## config.mk

```make
export PLATFORM = asap7
export DESIGN_NAME = instr_fetch_initiator
export DESIGN_NICKNAME = d
export VERILOG_FILES = /design/src/rtl/instr_fetch_initiator.sv
export SDC_FILE = /design/constraint.sdc
export NUM_CORES = 1
export LEC_CHECK = 0
export BUFFER_PORTS_ARGS = -buffer_cell BUFx2_ASAP7_75t_R
export CAP_MARGIN = 0
export CORE_AREA = 1 1 18.7 27.7
export CORNER = BC
export CTS_BUF_LIST = BUFx16f_ASAP7_75t_R
export DETAILED_ROUTE_END_ITERATION = 6
export DIE_AREA = 0 0 19.7 28.7
export PLACE_DENSITY = 0.82
export SLEW_MARGIN = 10
export SYNTH_ARGS = -nofsm -noshare
export SYNTH_HDL_FRONTEND = slang
export SYNTH_SLANG_ARGS = --single-unit
```

## constraint.sdc

```tcl
# times in ps, capacitances in fF
create_clock -name clk -period 350 [get_ports clk]
set_clock_uncertainty 15 [all_clocks]
set_input_delay 0 -clock clk [delete_from_list [all_inputs] [get_ports clk]]
set_output_delay 0 -clock clk [all_outputs]
set_load 1 [all_outputs]
```

## src/rtl/instr_fetch_initiator.sv

```systemverilog
// Instruction-fetch bus initiator: sequential word fetch with up to MAX_OUT
// requests in flight, an in-order response FIFO and branch redirect.
module instr_fetch_initiator #(
  parameter int unsigned DEPTH     = 4,
  parameter int unsigned MAX_OUT   = 2,
  parameter logic [31:0] BOOT_ADDR = 32'h0000_0000
) (
  input  logic        clk,
  input  logic        rst_n,
  input  logic        fetch_en,
  input  logic        branch,
  input  logic [31:0] branch_addr,
  output logic        instr_req,
  input  logic        instr_gnt,
  output logic [31:0] instr_addr,
  input  logic        instr_rvalid,
  input  logic [31:0] instr_rdata,
  input  logic        instr_err,
  output logic        out_valid,
  input  logic        out_ready,
  output logic [31:0] out_rdata,
  output logic [31:0] out_addr,
  output logic        out_err
);

  localparam int unsigned AW = (DEPTH > 1) ? $clog2(DEPTH) : 1;
  localparam int unsigned CW = $clog2(DEPTH + 1);
  localparam int unsigned OW = $clog2(MAX_OUT + 1);
  localparam logic [31:0] BOOT = BOOT_ADDR & ~32'h3;

  typedef enum logic {IDLE, REQ} state_e;

  typedef struct packed {
    logic [31:0] data;
    logic [31:0] addr;
    logic        err;
  } entry_t;

  state_e        state_q, state_d;
  logic [31:0]   fetch_pc_q, fetch_pc_d;
  logic [31:0]   rsp_pc_q, rsp_pc_d;
  logic [31:0]   pend_pc_q, pend_pc_d;
  logic          stale_q, stale_d;
  logic [OW-1:0] out_q, out_d;
  logic [OW-1:0] disc_q, disc_d;
  logic [CW-1:0] cnt_q, cnt_d;
  logic [AW-1:0] rd_q, rd_d, wr_q, wr_d;
  entry_t        mem_q [DEPTH];

  logic          gnt_ok, rv_ok, push, pop, issue, held;
  logic [31:0]   tgt;

  always_comb begin
    held   = (state_q == REQ) && !instr_gnt;
    gnt_ok = (state_q == REQ) && instr_gnt;
    rv_ok  = instr_rvalid && (out_q != '0);
    tgt    = branch_addr & ~32'h3;
    push   = rv_ok && (disc_q == '0) && !branch;
    pop    = (cnt_q != '0) && out_ready && !branch;

    out_d      = out_q + OW'(gnt_ok) - OW'(rv_ok);
    fetch_pc_d = fetch_pc_q;
    pend_pc_d  = pend_pc_q;
    stale_d    = stale_q;
    rsp_pc_d   = push ? rsp_pc_q + 32'd4 : rsp_pc_q;
    cnt_d      = cnt_q + CW'(push) - CW'(pop);
    rd_d       = pop  ? rd_q + AW'(1) : rd_q;
    wr_d       = push ? wr_q + AW'(1) : wr_q;

    disc_d = disc_q;
    if (rv_ok && (disc_q != '0)) disc_d = disc_q - OW'(1);
    if (gnt_ok && stale_q && (32'(disc_d) < MAX_OUT)) disc_d = disc_d + OW'(1);

    // A request granted after a redirect is stale: skip to the target address.
    if (gnt_ok) begin
      fetch_pc_d = stale_q ? pend_pc_q : fetch_pc_q + 32'd4;
      stale_d    = 1'b0;
    end

    if (branch) begin
      disc_d   = out_d;
      rsp_pc_d = tgt;
      cnt_d    = '0;
      rd_d     = '0;
      wr_d     = '0;
      if (held) begin
        stale_d    = 1'b1;
        pend_pc_d  = tgt;
        fetch_pc_d = fetch_pc_q;
      end else begin
        stale_d    = 1'b0;
        fetch_pc_d = tgt;
      end
    end

    issue   = fetch_en && (32'(out_d) < MAX_OUT) && ((32'(out_d) + 32'(cnt_d)) < DEPTH);
    state_d = (held || issue) ? REQ : IDLE;
  end

  always_ff @(posedge clk or negedge rst_n) begin
    if (!rst_n) begin
      state_q    <= IDLE;
      fetch_pc_q <= BOOT;
      rsp_pc_q   <= BOOT;
      pend_pc_q  <= BOOT;
      stale_q    <= 1'b0;
      out_q      <= '0;
      disc_q     <= '0;
      cnt_q      <= '0;
      rd_q       <= '0;
      wr_q       <= '0;
      for (int unsigned i = 0; i < DEPTH; i++) mem_q[i] <= '0;
    end else begin
      state_q    <= state_d;
      fetch_pc_q <= fetch_pc_d;
      rsp_pc_q   <= rsp_pc_d;
      pend_pc_q  <= pend_pc_d;
      stale_q    <= stale_d;
      out_q      <= out_d;
      disc_q     <= disc_d;
      cnt_q      <= cnt_d;
      rd_q       <= rd_d;
      wr_q       <= wr_d;
      if (push) mem_q[wr_q] <= '{data: instr_rdata, addr: rsp_pc_q, err: instr_err};
    end
  end

  always_ff @(posedge clk) begin
    if (rst_n)
      assert (!(instr_rvalid && (out_q == '0)))
        else $error("instr_rvalid with no outstanding request");
  end

  assign instr_req  = (state_q == REQ);
  assign instr_addr = fetch_pc_q;
  assign out_valid  = (cnt_q != '0);
  assign out_rdata  = mem_q[rd_q].data;
  assign out_addr   = mem_q[rd_q].addr;
  assign out_err    = mem_q[rd_q].err;

endmodule

```

Yosys cells after proc, flatten, opt, wreduce, memory -nomap -nowiden

Cells that the tools add are included.

Memories kept: 0
Logic and storage cells: 91
Latch bits: 0
ROM bits: 0
Register bits: 367
RAM bits: 0
Bits of input ports: 72

Eq/ne operators: 1
Multipliers: 0
Divide/modulo/power cells: 0
Mux-type cells: 24
Shift operators: 0
Bitwise logic cells: 2
$lt $le $gt $ge: 6
Add/sub/neg operators: 11
Reductions and logical operators: 25

Operator list:

| cell                                                                 | count |
|---|---|
| 260-bit bitwise mux                                                  | 1 |
| 65-bit 2-to-1 mux                                                    | 3 |
| 32-bit 2-to-1 mux                                                    | 6 |
| 65-bit binary-select mux with 2-bit select                           | 1 |
| 65-bit demux with 2-bit select                                       | 1 |
| 32-bit by 3-bit adder with 32-bit output, second input constant      | 2 |
| 2-bit 2-to-1 mux                                                     | 7 |
| 1-bit logical AND                                                    | 13 |
| 2-bit nonzero test                                                   | 5 |
| 2-bit by 1-bit adder with 2-bit output, second input constant        | 3 |
| 3-bit greater-or-equal comparator, second input constant             | 2 |
| 2-bit NOT with 3-bit output                                          | 2 |
| 2-bit by 3-bit adder with 4-bit output                               | 1 |
| 2-bit < comparator, second input constant                            | 2 |
| 4-bit by 3-bit < comparator with 1-bit output, second input constant | 1 |
| 1-bit 2-to-1 mux                                                     | 4 |
| 2-bit AND reduction                                                  | 2 |
| 3-bit by 1-bit adder with 3-bit output                               | 1 |
| 3-bit by 1-bit < comparator with 1-bit output, second input constant | 1 |
| 3-bit 2-to-1 mux                                                     | 1 |
| 3-bit nonzero test                                                   | 1 |
| 3-bit by 1-bit subtractor with 3-bit output                          | 1 |
| 2-bit by 1-bit adder with 2-bit output                               | 1 |
| 1-bit logical NOT                                                    | 2 |
| 5 further kinds                                                      | 5 |

Depth between registers and ports, before layout

Gate-level depths: netlist of run 1.

Word-level depth: 12
Mapped depth: 11
Mapped depth without buffers: 10

Worst setup path before layout of run 1

Ideal clock, no wire load.

Path type: register to register
Start: register out_q[0]
End: register state_q (netlist: instr_req)
Stages on the path, launching flop included: 12
Library setup time: 14.7 ps
Data required time: 320.3 ps
Path slack: 37.2 ps
Arrival: 283.1 ps
Path through: DFFASRHQNx1 -> AND2x2 -> OR3x1 -> BUFx2 -> BUFx2 -> AND3x1 -> FAx1 -> XNOR2x2 -> XNOR2x2 -> OA21x2 -> AO21x1 -> OA31x2

Word-level cells in the longest chain between the ends: 12
Elaborated cells on any way between the ends: 16
Those cells by class: add/sub: 5; order compare: 2; mux: 2; reduce/logical: 7

RTL lines:

| element                                       | line | text |
|---|---|---|
| from (decl)                                   | 44   | `logic [OW-1:0] out_q, out_d;` |
| from (signal assigned)                        | 119  | `out_q <= out_d;` |
| 2-bit nonzero test                            | 56   | `rv_ok = instr_rvalid && (out_q != '0);` |
| 1-bit logical AND                             | 56   |  |
| 1-bit logical AND (2 in series)               | 58   | `push = rv_ok && (disc_q == '0) && !branch;` |
| 3-bit by 1-bit adder with 3-bit output        | 66   | `cnt_d = cnt_q + CW'(push) - CW'(pop);` |
| 3-bit by 1-bit subtractor with 3-bit output   | 66   |  |
| 3-bit 2-to-1 mux                              | 80   | `if (branch) begin` |
| 2-bit by 3-bit adder with 4-bit output        | 96   | `issue = fetch_en && (32'(out_d) < MAX_OUT) && ((32'(out_d) + 32'(cnt_d)) < DEPTH);` |
| 4-bit by 3-bit < comparator with 1-bit output | 96   |  |
| 1-bit logical AND (*)                         | 96   |  |
| 1-bit logical OR (*)                          | 97   | `state_d = (held \|\| issue) ? REQ : IDLE;` |
| 1-bit 2-to-1 mux (*)                          | 97   |  |
| via state_d                                   | 39   | `state_e state_q, state_d;` |
| to (signal assigned)                          | 114  | `state_q <= state_d;` |
| to (decl)                                     | 39   |  |

The timed path passes the listed nets; every way through them passes the cells marked *.
A chain may end at the register's enable or synchronous reset.

Final worst setup path of run 1

Ends and elaborated chain as after synthesis.

==> results of run 1 <==
-- critical path: cells and delay by family, from the launching register on --
| family | cells | cell delay, ps |
|---|---|---|
| buf+inv | 3 | 38 |
| simple gates | 3 | 74 |
| compound gates | 3 | 48 |
| fa+ha+maj | 1 | 19 |
| xor+xnor | 3 | 77 |
| flops | 1 | 59 |
-- placed cells by master (no fill, tap or decap), drive strengths merged --
| cell | instances |
|---|---|
| AO221 | 6 |
| AO21 | 267 |
| AOI211 | 3 |
| OR5 | 18 |
| AND4 | 7 |
| DFFASRHQN | 355 |
| OAI22 | 1 |
| NAND3 | 2 |
| XNOR2 | 31 |
| TIELO | 4 |
| AND3 | 36 |
| OA31 | 4 |
| OA211 | 82 |
| OR4 | 36 |
| AOI21 | 96 |
| OR2 | 41 |
| AOI22 | 1 |
| BUF | 698 |
| OAI21 | 59 |
| OR3 | 42 |
| AND5 | 3 |
| OA21 | 102 |
| FA | 1 |
| AND2 | 136 |
| AO22 | 1 |
| XOR2 | 7 |
| AOI221 | 2 |
| NAND2 | 171 |
| NOR2 | 142 |
| AO32 | 1 |
| TIEHI | 355 |
| INV | 161 |
| OA22 | 1 |
| NOR3 | 7 |
-- layer usage --
layer  routed length, um  vias to the layer above
M1                     -                     8004
M2                  1920                    12100
M3                  3570                     1809
M4                   832                      113
M5                   110                        0
M6                     0                        0
M7                     0                        -
-- logic make-up (layout without fill, tap and decap cells) --
family	Yosys count	in the layout
and+or+nand+nor	641	641
AOI/OAI and AO/OA	626	626
DFF	355	355
buffers and inverters	308	859
xor gates and xnor gates	38	38
other	2	359
adders and majority gates	1	1
-- registers in the layout, indices dropped and copies added, names as in the netlist --
signal / count
rsp_pc_q: 30
instr_req: 1
cnt_q: 3
disc_q: 2
mem_q: 252
rd_q: 2
instr_addr: 30
out_q: 2
stale_q: 1
pend_pc_q: 30
wr_q: 2
-- worst max-delay path by stage --
stage	end	depth (start not counted)	start
2_1_floorplan	instr_req	11	out_q[0]
3_3_place_gp	instr_req	10	out_q[0]
3_5_place_dp	instr_req	10	out_q[0]
4_1_cts	instr_req	13	out_q[1]
5_1_grt	instr_req	13	out_q[0]
6_report	instr_req	13	out_q[0]
-- power groups by stage --
stage	clock [mW]	sequential (mW)	combinational (mW)
2_1_floorplan	0	2.42	2.13
3_3_place_gp	0	2.49	2.67
3_5_place_dp	0	2.50	2.70
4_1_cts	1.04	2.47	2.93
5_1_grt	1.08	2.50	3.12
6_report	1.04	2.48	3.00
-- per-stage QoR --
stage	cells	power [mW]	hold slack, ps	utilization (%)	setup slack (ps)
floorplan	2328	4.56	-31.9	-	37.2
global placement	2576	5.16	-11.1	66.2	51.5
detailed placement	2576	5.20	-11.6	66.2	50.3
CTS	3073	6.44	0.123	75.0	12.5
global route	3075	6.70	1.65	75.1	1.21
finish	3075	6.52	3.46	75.1	7.36
-- final cells by class --
type	count	area, um^2	area share [%]
Sequential cell	355	135	38.4
Clock inverter	12	0.787	0.224
Multi-Input combinational cell	1306	129	36.9
Tap cell	196	5.72	1.63
Clock buffer	19	6.09	1.74
Tie cell	359	15.7	4.48
Timing Repair Buffer	679	52.1	14.8
Inverter	149	6.52	1.86
-- timing repair --
item,CTS,global route
hold buffers,466,0
endpoints found under the hold margin,582,0
endpoints found under the setup margin,0,0
==> results.txt, run 1 <==
Cell Int Power -> 4.17 mW
R2R Path End -> instr_req
Largest net degree at the start of global routing -> 224
Largest family of logic cells by synthesized area -> compound AO/OA/AOI/OAI gates
H-tree levels -> 1
Dpl cell area -> 309 um^2
Mapped Area -> 282 um^2
# IOs -> 171
Hold Path Class -> primary input to asynchronous set/reset pin
Most common flop cell mapped by yosys -> DFFASRHQNx1
GRT Overall Usage -> 13.6%
Initial core utilization -> 60.4%
Total wire length -> 6.43 mm
Final net count -> 2941
Syn_area_per_cell -> 0.143 um^2
Share of cells above drive strength 1 -> 38.8%
Status -> finished, final reports clean
Maxcap violations -> 0
Slew Limit Fails -> 0
Post-synthesis compound-gate area fraction -> 22.9%
Die area -> 565 um^2
Clk root buf -> BUFx16f
Most frequent cells after synthesis -> DFFASRHQNx1, AO21x1, NAND2x1
Critical Path RT -> 388 ps
Max VDD drop -> 6340 uV
1st-pass router iterations -> 4
# fillers -> 2008
Area leader, netlist -> DFFASRHQNx1
Clock buffer count from CTS -> 18
Worst-path clk slew -> 29 ps
Port Buf Inserts -> 164
Power per standard cell area -> 18600 mW/mm^2
Total gr overflow -> 0
Crit-path slowest cell -> DFFASRHQNx1
Endpoints failing setup -> 0
Critical path launch point type -> register
First-pass GRT wire length -> 10.3 mm
Final Hold Vio Count -> 0
Post-synthesis register bit count -> 355
M3 Resource Use GR -> 31.7%
CORE AREA -> 467 um^2
Register share of total power -> 38.0%
Fmax -> 2920 MHz
Largest stage delay, worst path -> 59 ps
CTS max path bufs -> 3
Die height -> 28.7 um
Vias in the first global route -> 20700
Worst path arrival time -> 381 ps
Leak Pwr -> 193 nW
Synth top area share -> 47.7%
Reg2Reg Depth -> 13
Routability Congestion -> 0.576
Worst skew pair latency -> 64 ps
DRC -> 0
Cell with the most instances after synthesis -> DFFASRHQNx1
Max_slew headroom -> 32.6%
Comb pwr share -> 46.0%
RSZ-0062 raised after global routing -> false
Setup TNS Final -> 0 ps
GRT busiest layer -> M3
Area delta synth->final -> 24.3%
Adder-Cell Fraction of Synth Area -> 0.0723%
CTS tree -> done
Chip Width -> 19.7 um
Avg Vias per Cell -> 7.15
Switch Pwr -> 2.35 mW
Final worst path period share -> 97.9%
# resized after CTS -> 0
Sw Share -> 36.1%
Fraction of the mapped netlist area in simple logic gates -> 20.6%
Register area share after synthesis -> 47.7%
Antenna diodes -> 0
Crit-path cells -> NAND2x1, AND4x1, XNOR2x2, OR3x1, FAx1, XNOR2x2, XNOR2x2, OA21x2, BUFx2, AO21x1, BUFx2, OA31x2, BUFx2
Worst slew pin tran -> 216 ps
RR Startpoint -> out_q[0]
Post-CTS Setup Bufs -> 0
M4 usage -> 2.68%
Ys Warns -> 1
CP Capture Type -> register
Synth async-reset ratio -> 100%
Post-synthesis cell type count -> 38
Xor/xnor cell area share of the yosys netlist -> 2.20%
CTS Sinks -> 355
Post-DP HPWL -> 3.81 mm
Fin area -> 351 um^2
Cells after Synth -> 1971
Row count -> 98
Maximum fanout along the worst path -> 6
DRT iter0 DRCs -> 560
Fin crit period -> 343 ps
Wirelength per Cell -> 2.09 um
Remaining antenna violation count -> 0
Most area-consuming cells after synthesis -> DFFASRHQNx1, AO21x1, NAND2x1
Clk pwr share -> 16.0%
Critical path type -> register to register
DR vias -> 22000
Reg2Reg Setup Slack -> 7 ps
GRT M2 Usage -> 29.5%
Power figures use the tool's default switching activity.
==> run 2: changes to the inputs <==
--- a/config.mk
+++ b/config.mk
@@ -7,11 +7,11 @@
 export LEC_CHECK = 0
 export BUFFER_PORTS_ARGS = -buffer_cell BUFx2_ASAP7_75t_R
 export CAP_MARGIN = 0
-export CORE_AREA = 1 1 18.7 27.7
+export CORE_AREA = 0.8 0.8 18.5 27.5
 export CORNER = BC
 export CTS_BUF_LIST = BUFx16f_ASAP7_75t_R
 export DETAILED_ROUTE_END_ITERATION = 6
-export DIE_AREA = 0 0 19.7 28.7
+export DIE_AREA = 0 0 19.3 28.3
 export PLACE_DENSITY = 0.82
 export SLEW_MARGIN = 10
 export SYNTH_ARGS = -nofsm -noshare
==> results.txt, run 2 (same netlist as run 1, synthesis figures left out) <==
# resized after CTS -> 0 (unchanged)
Die area -> 546 um^2 (-3.4%)
Fmax -> 2910 MHz (-0.12%)
Hold Path Class -> primary input to asynchronous set/reset pin
Setup TNS Final -> 0 ps (unchanged)
Row count -> 98 (unchanged)
CP delay by family, top -> XOR/XNOR gates
Fin Hold WS -> -0.698 ps (-4.16 ps)
Worst path arrival time -> 371 ps (-10 ps)
Most frequent cells in the layout -> BUFx2, DFFASRHQNx1, TIEHIx1, AO21x1, NAND2x1
Critical Path RT -> 378 ps (-10 ps)
Worst-path clk slew -> 16 ps (-13 ps)
Die height -> 28.3 um (-1.4%)
Critical path type -> register to register
Fin crit period -> 343 ps (+0.427 ps)
1st-pass router iterations -> 4 (unchanged)
Total wire length -> 6.45 mm (+0.34%)
Max reg flops -> 252 (unchanged)
Antenna diodes -> 0 (unchanged)
DRT iter0 DRCs -> 452 (-19%)
Maximum fanout along the worst path -> 6 (unchanged)
Crit-path slowest cell -> DFFASRHQNx1
Remaining antenna violation count -> 0 (unchanged)
Maxcap violations -> 0 (unchanged)
Worst slew pin tran -> 260 ps (+43.9 ps)
Chip Width -> 19.3 um (-2.0%)
Post-CTS Setup Bufs -> 0 (unchanged)
Crit-path cells -> NAND2x1, AND4x1, XNOR2x2, OR3x1, FAx1, XNOR2x2, XNOR2x2, OA21x2, BUFx2, AO21x1, BUFx2, OA31x2, BUFx2
Largest stage delay, worst path -> 56 ps (-3 ps)
Status -> finished, violations left
GRT Overall Usage -> 14.3% (+0.75 points)
Area delta synth->final -> 23.1%
H-tree levels -> 1 (unchanged)
Final net count -> 2894 (-1.6%)
Worst skew pair latency -> 58 ps (-5 ps)
CTS tree -> done
Final Non-Filler Cells -> 3029 (-1.5%)
Endpoints failing setup -> 0 (unchanged)
Power per standard cell area -> 18700 mW/mm^2 (+0.69%)
Clk root buf -> BUFx16f
CORE AREA -> 467 um^2 (unchanged)
Leak Pwr -> 190 nW (-1.4%)
CTS Sinks -> 355 (unchanged)
Final worst path period share -> 98.0% (+0.12 points)
Wirelength per Cell -> 2.13 um (+1.9%)
Share of cells above drive strength 1 -> 37.7% (-1.0 points)
Largest net degree at the start of global routing -> 89 (-60%)
RSZ-0062 raised after global routing -> false
# IOs -> 171 (unchanged)
Clock buffer count from CTS -> 18 (unchanged)
Commonest non-fill, non-tap cell in the layout -> BUFx2
CTS max path bufs -> 3 (unchanged)
Placed cells -> 2579 (+0.12%)
Final Power -> 6.50 mW (-0.28%)
Routability Congestion -> 0.583 (+1.4%)
Total gr overflow -> 0 (unchanged)
Buf+Inv Stages, Crit Path -> 3 (unchanged)
Final Hold Vio Count -> 2 (+2)
Vias in the first global route -> 20600 (-0.82%)
DRC -> 0 (unchanged)
Post-DP HPWL -> 3.84 mm (+0.83%)
Max VDD drop -> 7090 uV (+12%)
Max_slew headroom -> 18.9% (-14 points)
Reg with most FFs -> mem_q
First-pass GRT wire length -> 10.4 mm (+0.64%)
Port Buf Inserts -> 164 (unchanged)
Failing checks -> negative hold slack
Slew Limit Fails -> 0 (unchanged)
Initial core utilization -> 60.4% (unchanged)
Avg Vias per Cell -> 7.20 (+0.68%)
CP Capture Type -> register
DR vias -> 21800 (-0.82%)
Critical path launch point type -> register
## run 2: changes by cell type in the layout (fill, tap and decap cells not counted), sizes merged
cell     delta
BUF        -47
CKINVDC     +1
## run 2: final timing paths
kind,to,slack [ps],start,cells after the start
max in group asynchronous,pend_pc_q[23],157,rst_n,6
min in group clk,mem_q[164],-0.09,instr_rdata[1],7
worst min register to register,mem_q[158],24,mem_q[158],1
worst max-delay path,instr_req,7,out_q[0],13
worst min-delay path,mem_q[102],-0.7,rst_n,6
worst max register to register,instr_req,7,out_q[0],13
## run 2: through the flow
step	hold WS [ps]	area (um^2)	util, %	worst slack, ps
6_report	-0.698	348	74.4	6.93
5_1_grt	1.31	348	74.4	2.15
4_1_cts	0.0653	348	74.4	10.7
3_5_place_dp	-4.50	310	66.3	49.4
3_3_place_gp	-3.89	310	66.3	51.2
2_1_floorplan	-31.9	298	-	37.2
## run 2: what timing repair did
item / CTS / global route
hold endpoints to repair: 565 / 0
setup endpoints to repair: 0 / 0
hold buffers: 418 / 0
## run 2: final cells by class
cell class	instances	area, um^2
tie cells	359	15.7
repair buffers	632	48.3
clock inverters	13	1.17
flip-flops and latches	355	135
well taps	196	5.72
inverters	149	6.52
fillers	2053	120
clock buffers	19	6.09
multi-input cells	1306	129
## run 2: worst register-to-register path: cells and delay by family (launching register included)
kind | cells | stage delay, ps
and+or+nand+nor | 3 | 75
buffers and inverters | 3 | 38
DFF | 1 | 56
AOI/OAI and AO/OA | 3 | 48
xor gates and xnor gates | 3 | 78
adders and majority gates | 1 | 19
## run 2: metal layers
layer | GRT usage [%] | vias to the layer above | wire, um
M1 | - | 7913 | -
M3 | 32.9 | 1842 | 3520
M4 | 2.34 | 149 | 835
M5 | 2.12 | 2 | 136
M7 | 0 | - | 1
M2 | 32.2 | 11900 | 1960
M6 | 0 | 2 | 0
## run 2: report_power, final
part | internal [mW] | leakage (nW) | switching [mW]
logic | 1.58 | 140 | 1.38
clock network | 0.515 | 6.85 | 0.547
registers | 2.05 | 43.0 | 0.435
